<file path="config.mk">
export PLATFORM = asap7
export DESIGN_NAME = rx_block_packer
export DESIGN_NICKNAME = d
export VERILOG_FILES = /design/src/rtl/rx_block_packer.sv
export SDC_FILE = /design/constraint.sdc
export NUM_CORES = 1
export LEC_CHECK = 0
export BUFFER_PORTS_ARGS = -buffer_cell BUFx2_ASAP7_75t_R
export CAP_MARGIN = 20
export CORE_MARGIN = 1.5
export CORE_UTILIZATION = 50
export CORNER = TC
export DETAILED_ROUTE_END_ITERATION = 10
export PLACE_DENSITY = 0.75
export SLEW_MARGIN = 5
export SYNTH_ARGS = -nofsm -noshare
export SYNTH_HDL_FRONTEND = slang
export SYNTH_SLANG_ARGS = --single-unit
</file>
<file path="constraint.sdc">
# times in ps, capacitances in fF
create_clock -name clk -period 320 [get_ports clk]
set_input_delay 32 -clock clk [delete_from_list [all_inputs] [get_ports clk]]
set_output_delay 32 -clock clk [all_outputs]
set_load 1 [all_outputs]
</file>
<file path="src/rtl/rx_block_packer.sv">
// Receive-path word packer: collects WORDS_PER_BLOCK FIFO words per MCU strobe into one
// cipher block and holds it for the cipher core, flagging busy/overrun back to the MCU.
module rx_block_packer #(
  parameter int WORD_W          = 8,
  parameter int WORDS_PER_BLOCK = 8
) (
  input  logic                                   clk,
  input  logic                                   n_reset,
  input  logic                                   clear,
  input  logic                                   read_fifo,
  input  logic [WORD_W-1:0]                      rx_data,
  input  logic                                   is_encrypt,
  input  logic                                   cipher_ready,
  output logic                                   block_valid,
  output logic [WORD_W*WORDS_PER_BLOCK-1:0]      block_data,
  output logic                                   block_is_encrypt,
  output logic                                   accepted,
  output logic [$clog2(WORDS_PER_BLOCK+1)-1:0]   fill_level,
  output logic                                   overrun,
  output logic                                   dbg_state
);

  localparam int BLOCK_W = WORD_W * WORDS_PER_BLOCK;
  localparam int FILL_W  = $clog2(WORDS_PER_BLOCK + 1);

  typedef enum logic {
    FILL = 1'b0,
    FULL = 1'b1
  } state_e;

  state_e              state_q, state_d;
  logic [FILL_W-1:0]   fill_q, fill_d;
  logic [BLOCK_W-1:0]  data_q, data_d;
  logic                enc_q, enc_d;
  logic                overrun_q, overrun_d;

  // Handshake: a block transfers on any cycle where block_valid and cipher_ready are both
  // high; once block_valid rises, block_data and block_is_encrypt stay fixed until that
  // transfer (or clear), and cipher_ready has no effect while block_valid is low.
  always_comb begin
    state_d   = state_q;
    fill_d    = fill_q;
    data_d    = data_q;
    enc_d     = enc_q;
    overrun_d = overrun_q;
    if (clear) begin
      state_d   = FILL;
      fill_d    = '0;
      overrun_d = 1'b0;
    end else begin
      case (state_q)
        FILL: begin
          if (read_fifo) begin
            for (int k = 0; k < WORDS_PER_BLOCK; k++) begin
              if (fill_q == FILL_W'(k)) data_d[BLOCK_W-1-k*WORD_W -: WORD_W] = rx_data;
            end
            if (fill_q == '0) enc_d = is_encrypt;
            fill_d = fill_q + FILL_W'(1);
            if (fill_q == FILL_W'(WORDS_PER_BLOCK - 1)) state_d = FULL;
          end
        end
        FULL: begin
          // Strobes while busy are dropped, including on the handshake cycle.
          if (read_fifo) overrun_d = 1'b1;
          if (cipher_ready) begin
            state_d = FILL;
            fill_d  = '0;
          end
        end
        default: state_d = FILL;
      endcase
    end
  end

  always_ff @(posedge clk or negedge n_reset) begin
    if (!n_reset) begin
      state_q   <= FILL;
      fill_q    <= '0;
      data_q    <= '0;
      enc_q     <= 1'b0;
      overrun_q <= 1'b0;
    end else begin
      state_q   <= state_d;
      fill_q    <= fill_d;
      data_q    <= data_d;
      enc_q     <= enc_d;
      overrun_q <= overrun_d;
    end
  end

  assign block_valid      = (state_q == FULL);
  assign accepted         = (state_q == FULL);
  assign block_data       = data_q;
  assign block_is_encrypt = enc_q;
  assign fill_level       = fill_q;
  assign overrun          = overrun_q;
  assign dbg_state        = state_q;

endmodule

</file>
==> flow_summary.json, run 1 <==
{
  "status": "finished clean",
  "via_per_inst": 6.228,
  "grt_max_degree": 48,
  "wl_m4_um": 137,
  "num_vias": 3631,
  "tightest_slew_ps": 109.9,
  "tns_ps": 0,
  "clkLatencyLatePin_ps": 66,
  "start_kind": "flip-flop",
  "fin_ws_ps": 34.93,
  "synth_area_per_cell_um2": 0.1484,
  "critPathRequiredTime_ps": 367,
  "cts_tree": "done",
  "drv_cap": 0,
  "clockRootBuffer": "BUFx2",
  "hold_violations": 0,
  "setup_violations": 0,
  "synth_comb_area_leader": "simple AND/OR/NAND/NOR gates",
  "peakVddDrop_uv": 4347,
  "dr.pass1.iters": 4,
  "dr_wl_m3_um": 509,
  "p_total_mw": 0.6675,
  "dpl.hpwl_um": 776.6,
  "syn_inst": 336,
  "min_period_over_period": 0.8908,
  "dp.cells": 551,
  "core_um2": 96.58,
  "cts_resized": 0,
  "pre_cts_slack_ps": 46.25,
  "timing.final.max_slew_violations": 0,
  "die_y_um": 12.98,
  "routedWlPerCell_um": 1.880,
  "initial_utilization": 0.5162,
  "final_util": 0.6409,
  "grt_pass1_vias": 3197,
  "r2r_cells": 4,
  "numCtsBuffers": 9,
  "die_w_um": 12.98,
  "drc": 0,
  "fmax_mhz": 3508,
  "nets": 520,
  "min_delay_path_depth": 4,
  "design_area_um2": 61.89,
  "synth_compound_area_frac": 0.1606,
  "synth_seq_cells": 71,
  "power.static_leakage_nw": 44.93,
  "track_usage": 0.07982,
  "place_congestion": 0.5199,
  "synthToLayoutAreaGrowth_pct": 24.16,
  "stdcell_count": 583,
  "cts_max_path_buffers": 2,
  "period_minus_slack_ps": 285.1,
  "cp.arrival_ps": 332,
  "drt-m2-wl_um": 410,
  "grt_first_pass_wirelength_um": 1698,
  "ant_nets": 0,
  "synthXorXnorAreaFrac": 0.003217,
  "end_kind": "flip-flop",
  "layout-drive-gt1-share": 0.3777,
  "clkTransAtPathRegs_ps": 38,
  "regArea_um2": 26.91,
  "power.density_nw_per_um2": 10780,
  "holdWs_ps": 9.290,
  "cts-htree-levels": 3,
  "postPlaceCellArea_um2": 59.06,
  "ys_types": 29,
  "rows": 36,
  "slew_headroom": 0.6566,
  "synth-simple-area-share": 0.1673,
  "fin_worst_skew_ps": 6.698,
  "portBuffers": 86,
  "crit_fanout": 26,
  "yosys_warnings": 1,
  "fillCellCount": 532,
  "hp-class": "in -> reg",
  "drt_wl_total_um": 1096,
  "drtIter0Drc": 76,
  "seq_area_frac_synth": 0.5399,
  "synthAdderAreaFrac": 0,
  "multiInputGateArea_um2": 16.50,
  "grt-ovfl-total": 0,
  "io_pins": 87,
  "grt_setup_unrepaired": "no",
  "netlist_area_um2": 49.85,
  "diodes": 0,
  "die-area_um2": 168.6,
  "critical_path_class": "reg -> reg",
  "clock-sinks": 71
}
[cells in the final DEF, fill, tap and decap left out, types with 3 or more instances in the layout]
| master | n |
|---|---|
| OR5x1 | 4 |
| DFFASRHQNx1 | 71 |
| OR3x1 | 19 |
| TIEHIx1 | 71 |
| BUFx3 | 7 |
| BUFx2 | 111 |
| INVx1 | 71 |
| OA21x2 | 51 |
| AND3x1 | 17 |
| INVx4 | 3 |
| AO21x1 | 28 |
| BUFx8 | 3 |
| NAND2x2 | 3 |
| NAND2x1 | 28 |
| NOR2x1 | 3 |
[cells in the mapped netlist]
| cell | number | share of area |
|---|---|---|
| INVx4 | 2 | 0.0035 |
| OA211x2 | 2 | 0.0047 |
| BUFx3 | 2 | 0.0035 |
| BUFx2 | 6 | 0.0088 |
| NAND3x1 | 1 | 0.0032 |
| NOR2x1 | 3 | 0.0053 |
| OR2x2 | 1 | 0.0018 |
| TIEHIx1 | 1 | 0.00088 |
| AO32x1 | 1 | 0.0023 |
| OR3x1 | 19 | 0.033 |
| AND5x1 | 1 | 0.0023 |
| AO21x1 | 28 | 0.049 |
| INVx2 | 1 | 0.0012 |
| AND4x1 | 1 | 0.0020 |
| BUFx6f | 9 | 0.026 |
| XOR2x2 | 1 | 0.0032 |
| INVx1 | 71 | 0.062 |
| NOR2x2 | 1 | 0.0029 |
| DFFASRHQNx1 | 71 | 0.54 |
| OR4x1 | 2 | 0.0041 |
| NAND2x2 | 3 | 0.0088 |
| BUFx12f | 4 | 0.021 |
| NAND2x1 | 28 | 0.049 |
| OR5x1 | 4 | 0.0094 |
| AND5x2 | 2 | 0.012 |
| AND2x2 | 2 | 0.0035 |
| INVx3 | 1 | 0.0015 |
| OA21x2 | 51 | 0.10 |
| AND3x1 | 17 | 0.030 |
[path summary, 6_finish.rpt]
path	slack, ps	startpoint	end
max	35	fill_level[1]$_DFFE_PN0P_	block_data[44]$_DFFE_PN0P_
min	9	cipher_ready	accepted$_DFF_PN0_
max reg2reg	35	fill_level[1]$_DFFE_PN0P_	block_data[44]$_DFFE_PN0P_
min reg2reg	68	block_data[38]$_DFFE_PN0P_	block_data[38]$_DFFE_PN0P_
max in group asynchronous	254	n_reset	overrun$_DFFE_PN0P_
min in group asynchronous	19	n_reset	block_data[42]$_DFFE_PN0P_
[worst max-delay path, stage by stage, from the launching register on]
cell         delay [ps]
DFFASRHQNx1          95
INVx3                23
AND2x2               54
NAND2x1              57
AO21x1               30
[sequential cells by signal, indices dropped and copies added (netlist names)]
signal	count
fill_level	4
block_is_encrypt	1
overrun	1
accepted	1
block_data	64
[repair_timing]
item                      4_1_cts  5_1_grt
setup buffers                   0        0
hold buffers                   15        1
hold endpoints to repair       51        1
[where the power goes]
group | switching [mW] | internal [mW] | leakage, nW
Clock | 0.0967 | 0.0774 | 1.97
Sequential | 0.0260 | 0.269 | 12.0
Combinational | 0.0950 | 0.104 | 31.0
Total | 0.218 | 0.450 | 44.9
[cell families (layout without fill, tap and decap cells)]
group / Yosys count / in the layout
AO/OA/AOI/OAI: 82 / 82
XOR/XNOR: 1 / 1
buffers and inverters: 96 / 201
flip-flops: 71 / 71
other: 1 / 71
AND/OR/NAND/NOR: 85 / 85
[layout make-up]
cell class                 instances  share of cell area
clock buffer                      13             0.02238
clock inverter                     3            0.004476
inverter                          75             0.05512
multi-input combinational        168              0.2667
sequential                        71              0.4349
tap                               72             0.03392
tie                               71             0.05018
timing repair buffer             110              0.1324
[routing by layer]
layer,up-vias,part of all wire,GRT usage
M1,1333,-,-
M2,1936,0.37,0.1935
M3,311,0.46,0.1508
M4,51,0.13,0.02644
M5,0,0.035,0.02253
M6,0,0,0
M7,-,0,0
No activity file was read; power rests on OpenSTA's default activity.
==> run 2, diff against run 1 <==
Settings changed: TNS_END_PERCENT from default to 5.
Clock period 320 ps to 345 ps, I/O delays scaled along.
==> flow_summary.json, run 2 (same netlist as run 1, synthesis figures left out) <==
{
  "setup_violations": 0,
  "grt-ovfl-total": 0,
  "cts_resized": 0,
  "routedWlPerCell_um": 1.905,
  "die_y_um": 12.98,
  "critPathSlowestCell": "OR5x1",
  "via_per_inst": 6.293,
  "nets": 514,
  "place_congestion": 0.5196,
  "num_vias": 3631,
  "p_total_mw": 0.6188,
  "crit_family": "simple AND/OR/NAND/NOR gates",
  "initial_utilization": 0.5162,
  "synthToLayoutAreaGrowth_pct": 23.14,
  "status": "finished clean",
  "drv_cap": 0,
  "grt_max_degree": 72,
  "core_um2": 96.58,
  "timing.critical_path.depth": 4,
  "multiInputGateArea_um2": 16.50,
  "timing.final.max_slew_violations": 0,
  "path_cells": "NAND2x2, OR5x1, NAND2x1, OA21x2",
  "start_kind": "flip-flop",
  "drc": 0,
  "min_period_over_period": 0.8893,
  "cts_max_path_buffers": 2,
  "peakVddDrop_uv": 3519,
  "dr.pass1.iters": 3,
  "clkLatencyLatePin_ps": 63,
  "cp.arrival_ps": 353,
  "mostFrequentLayoutCell": "BUFx2",
  "tns_ps": 0,
  "die_w_um": 12.98,
  "postPlaceCellArea_um2": 58.83,
  "track_usage": 0.07935,
  "min_delay_path_depth": 3,
  "rows": 36,
  "dpl.hpwl_um": 774.5,
  "fin_worst_skew_ps": 5.230,
  "portBuffers": 86,
  "critPathRequiredTime_ps": 391,
  "tightest_slew_ps": 232.8,
  "mostFrequentLayoutCells": "BUFx2, INVx1, DFFASRHQNx1, TIEHIx1, OA21x2",
  "path_buf_inv": 0,
  "numCtsBuffers": 9,
  "largest_reg_flops": 64,
  "fillCellCount": 543,
  "cts-htree-levels": 3,
  "slew_headroom": 0.2725,
  "clockRootBuffer": "BUFx2",
  "fmax_mhz": 3259,
  "io_pins": 87,
  "period_minus_slack_ps": 306.8,
  "r2r_cells": 4,
  "design_area_um2": 61.38,
  "crit_fanout": 16,
  "hold_violations": 0,
  "power.density_nw_per_um2": 10080,
  "regArea_um2": 26.91,
  "grt_setup_unrepaired": "no",
  "layout-drive-gt1-share": 0.3703,
  "grt_first_pass_wirelength_um": 1679,
  "cts_tree": "done",
  "slowest_delay_ps": 105,
  "power.static_leakage_nw": 44.26,
  "die-area_um2": 168.6,
  "grt_pass1_vias": 3201,
  "drtIter0Drc": 155,
  "ant_nets": 0,
  "clock-sinks": 71,
  "critical_path_class": "reg -> reg",
  "end_kind": "flip-flop",
  "drt_wl_total_um": 1099,
  "hp-class": "in -> reg",
  "diodes": 0,
  "clkTransAtPathRegs_ps": 35
}
## run 2: through the flow
stage | setup WS (ps) | hold slack (ps) | utilization | instances
floorplan | 104.1 | 13.34 | - | 406
global placement | 52.97 | 61.97 | 0.6091 | 549
detailed placement | 44.03 | 62.10 | 0.6091 | 549
CTS | 37.26 | 0.1863 | 0.6295 | 569
global route | 27.97 | 0.05993 | 0.6356 | 577
finish | 38.19 | 5.306 | 0.6356 | 577
## run 2: worst paths after layout
path / to / slack (ps) / startpoint
setup / recovery: block_data[27]$_DFFE_PN0P_ / 38 / fill_level[1]$_DFFE_PN0P_
hold / removal: fill_level[0]$_DFFE_PN0P_ / 5 / clear
setup reg to reg: block_data[27]$_DFFE_PN0P_ / 38 / fill_level[1]$_DFFE_PN0P_
hold reg to reg: block_data[46]$_DFFE_PN0P_ / 67 / block_data[46]$_DFFE_PN0P_
max in group asynchronous: overrun$_DFFE_PN0P_ / 272 / n_reset
min in group asynchronous: block_data[51]$_DFFE_PN0P_ / 8 / n_reset
## run 2: per-layer routing
layer  vias up  wire length, um  global-route usage
M1        1321                -                   -
M2        1943              403              0.1933
M3         317              512              0.1477
M4          50              144             0.02549
M5           0               39             0.02547
M6           0                0                   0
M7           -                0                   0
## run 2: area by class of cell
class                           instances  share of cell area
Tap cell                               72             0.03420
Multi-Input combinational cell        168              0.2689
Clock inverter                          3            0.004276
Timing Repair Buffer                  104              0.1249
Inverter                               75             0.05558
Sequential cell                        71              0.4385
Clock buffer                           13             0.02304
Tie cell                               71             0.05059
## run 2: tightest hold or removal path, cell delays in order
cell	delay (ps)
BUFx2	13
BUFx2	25
NOR2x1	15
## run 2: what timing repair did
item,in CTS,in global routing
setup buffers,0,0
endpoints found under the hold margin,4,21
hold buffers,4,8
## run 2: report_power, final
| part | switching, mW | internal, mW | total [mW] |
|---|---|---|---|
| clock | 0.0885 | 0.0740 | 0.162 |
| sequential | 0.0257 | 0.249 | 0.275 |
| combinational | 0.0862 | 0.0950 | 0.181 |
| total | 0.200 | 0.418 | 0.619 |
==> run 3, diff against run 2 <==
Settings changed: BUFFER_PORTS_ARGS -buffer_cell BUFx2_ASAP7_75t_R to -buffer_cell BUFx4_ASAP7_75t_R, CELL_PAD_IN_SITES_DETAIL_PLACEMENT from default to 1, CELL_PAD_IN_SITES_GLOBAL_PLACEMENT from default to 1, CORE_UTILIZATION 50 to 47, PLACE_DENSITY 0.75 to default, PLACE_DENSITY_LB_ADDON from default to 0.1.
==> flow_summary.json, run 3 (same netlist as run 1, synthesis figures left out) <==
{
  "peakVddDrop_uv": 3930,
  "io_pins": 87,
  "end_kind": "flip-flop",
  "timing.final.max_slew_violations": 0,
  "p_int_mw": 0.4465,
  "layout-drive-gt1-share": 0.3640,
  "dr_wl_m3_um": 572,
  "drv_cap": 0,
  "cts-htree-levels": 3,
  "fin_worst_skew_ps": 6.027,
  "hold_buffers": 3,
  "post-cts-setup-buffers": 0,
  "die_w_um": 13.30,
  "power.static_leakage_nw": 49.58,
  "postPlaceCellArea_um2": 61.13,
  "grt_pass1_vias": 3347,
  "p_sw_frac": 0.3046,
  "track_usage": 0.07846,
  "critPathRequiredTime_ps": 391,
  "drtIter0Drc": 183,
  "diodes": 0,
  "cts_resized": 0,
  "core_um2": 102.5,
  "via_per_inst": 6.326,
  "rr_startpoint": "fill_level[1]$_DFFE_PN0P_",
  "mostFrequentLayoutCell": "BUFx4",
  "grtUsagem3": 0.1592,
  "numCtsBuffers": 9,
  "dr.pass1.iters": 2,
  "largest_reg_flops": 64,
  "hp-class": "in -> async",
  "cts_tree": "done",
  "slew_headroom": 0.4101,
  "nets": 509,
  "drt_wl_total_um": 1148,
  "switchingPower_mw": 0.1956,
  "clkLatencyLatePin_ps": 63,
  "grt-ovfl-total": 0,
  "synthToLayoutAreaGrowth_pct": 27.38,
  "drc": 0,
  "tightest_slew_ps": 188.8,
  "hold_violations": 0,
  "p_comb_frac": 0.326,
  "place_congestion": 0.5254,
  "clock-sinks": 71,
  "grt_util_m2": 0.1731,
  "rrSetupSlack_ps": 38,
  "design_area_um2": 63.50,
  "fmax_mhz": 3260,
  "crit_fanout": 16,
  "routedWlPerCell_um": 2.000,
  "clkPwrFrac": 0.246,
  "holdWs_ps": 3.860,
  "p_seq_frac": 0.429,
  "period_minus_slack_ps": 306.8,
  "min_period_over_period": 0.8892,
  "r2r_cells": 4,
  "setup_violations": 0,
  "top_usage_layer": "M2",
  "drt-m2-wl_um": 406,
  "fillCellCount": 815,
  "mostFrequentLayoutCells": "BUFx4, INVx1, DFFASRHQNx1, TIEHIx1, OA21x2",
  "start_kind": "flip-flop",
  "num_vias": 3631,
  "clkTransAtPathRegs_ps": 34,
  "power.density_nw_per_um2": 10110,
  "grt_first_pass_wirelength_um": 1782,
  "initial_utilization": 0.4863,
  "status": "finished clean",
  "worstReg2RegEnd": "block_data[31]$_DFFE_PN0P_",
  "tns_ps": 0,
  "cp.arrival_ps": 352,
  "grt_max_degree": 72,
  "cts_max_path_buffers": 2,
  "m4_usage": 0.02285,
  "die-area_um2": 176.8,
  "rows": 37,
  "ant_nets": 0,
  "die_y_um": 13.30,
  "critical_path_class": "reg -> reg",
  "portBuffers": 86,
  "grt_setup_unrepaired": "no",
  "wl_m4_um": 121,
  "clockRootBuffer": "BUFx2",
  "dpl.hpwl_um": 825.9
}
## run 3: layout make-up
class                      count  area (um^2)  share of cell area
clock inverter                 1       0.1021            0.001607
multi-input combinational    168        16.50              0.2599
clock buffer                  15        1.531             0.02411
tap                           74        2.158             0.03398
tie                           71        3.106             0.04891
inverter                      75        3.412             0.05373
timing repair buffer          99        9.769              0.1538
sequential                    71        26.91              0.4239
## run 3: how the worst max path moves through the flow
| stage | slack, ps | start | to | cells past startpoint |
|---|---|---|---|---|
| finish | 38 | fill_level[1]$_DFFE_PN0P_ | block_data[31]$_DFFE_PN0P_ | 4 |
| global route | 29 | fill_level[1]$_DFFE_PN0P_ | block_data[26]$_DFFE_PN0P_ | 4 |
| CTS | 40 | fill_level[1]$_DFFE_PN0P_ | block_data[31]$_DFFE_PN0P_ | 4 |
| detailed placement | 46 | fill_level[1]$_DFFE_PN0P_ | block_data[25]$_DFFE_PN0P_ | 4 |
| global placement | 51 | fill_level[1]$_DFFE_PN0P_ | block_data[31]$_DFFE_PN0P_ | 4 |
| floorplan | 104 | accepted$_DFF_PN0_ | block_data[54]$_DFFE_PN0P_ | 8 |
## run 3: routing by layer
metal	vias to the layer above	part of all wire
M7	-	0
M6	0	0
M5	0	0.042
M4	60	0.11
M3	268	0.50
M2	1992	0.35
M1	1311	-
## run 3: power groups by stage
stage                     sequential [mW]  clock (mW)  combinational [mW]
after floorplan                     0.276           0               0.119
after global placement              0.281           0               0.207
after detailed placement            0.282           0               0.210
after CTS                           0.276       0.158               0.211
after global routing                0.278       0.166               0.221
final                               0.275       0.158               0.209
## run 3: critical path, stage by stage, from the launching register on
cell	delay [ps]
DFFASRHQNx1	94
NAND2x2	34
OR5x1	104
NAND2x1	28
OA21x2	25
## run 3: per-stage QoR
step	std cells	worst slack, ps	utilization	power (mW)
finish	574	38.23	0.6195	0.6422
global route	574	29.07	0.6195	0.6653
CTS	567	39.54	0.6145	0.6452
detailed placement	548	45.57	0.5964	0.4920
global placement	548	50.58	0.5964	0.4885
floorplan	406	104.1	-	0.3950
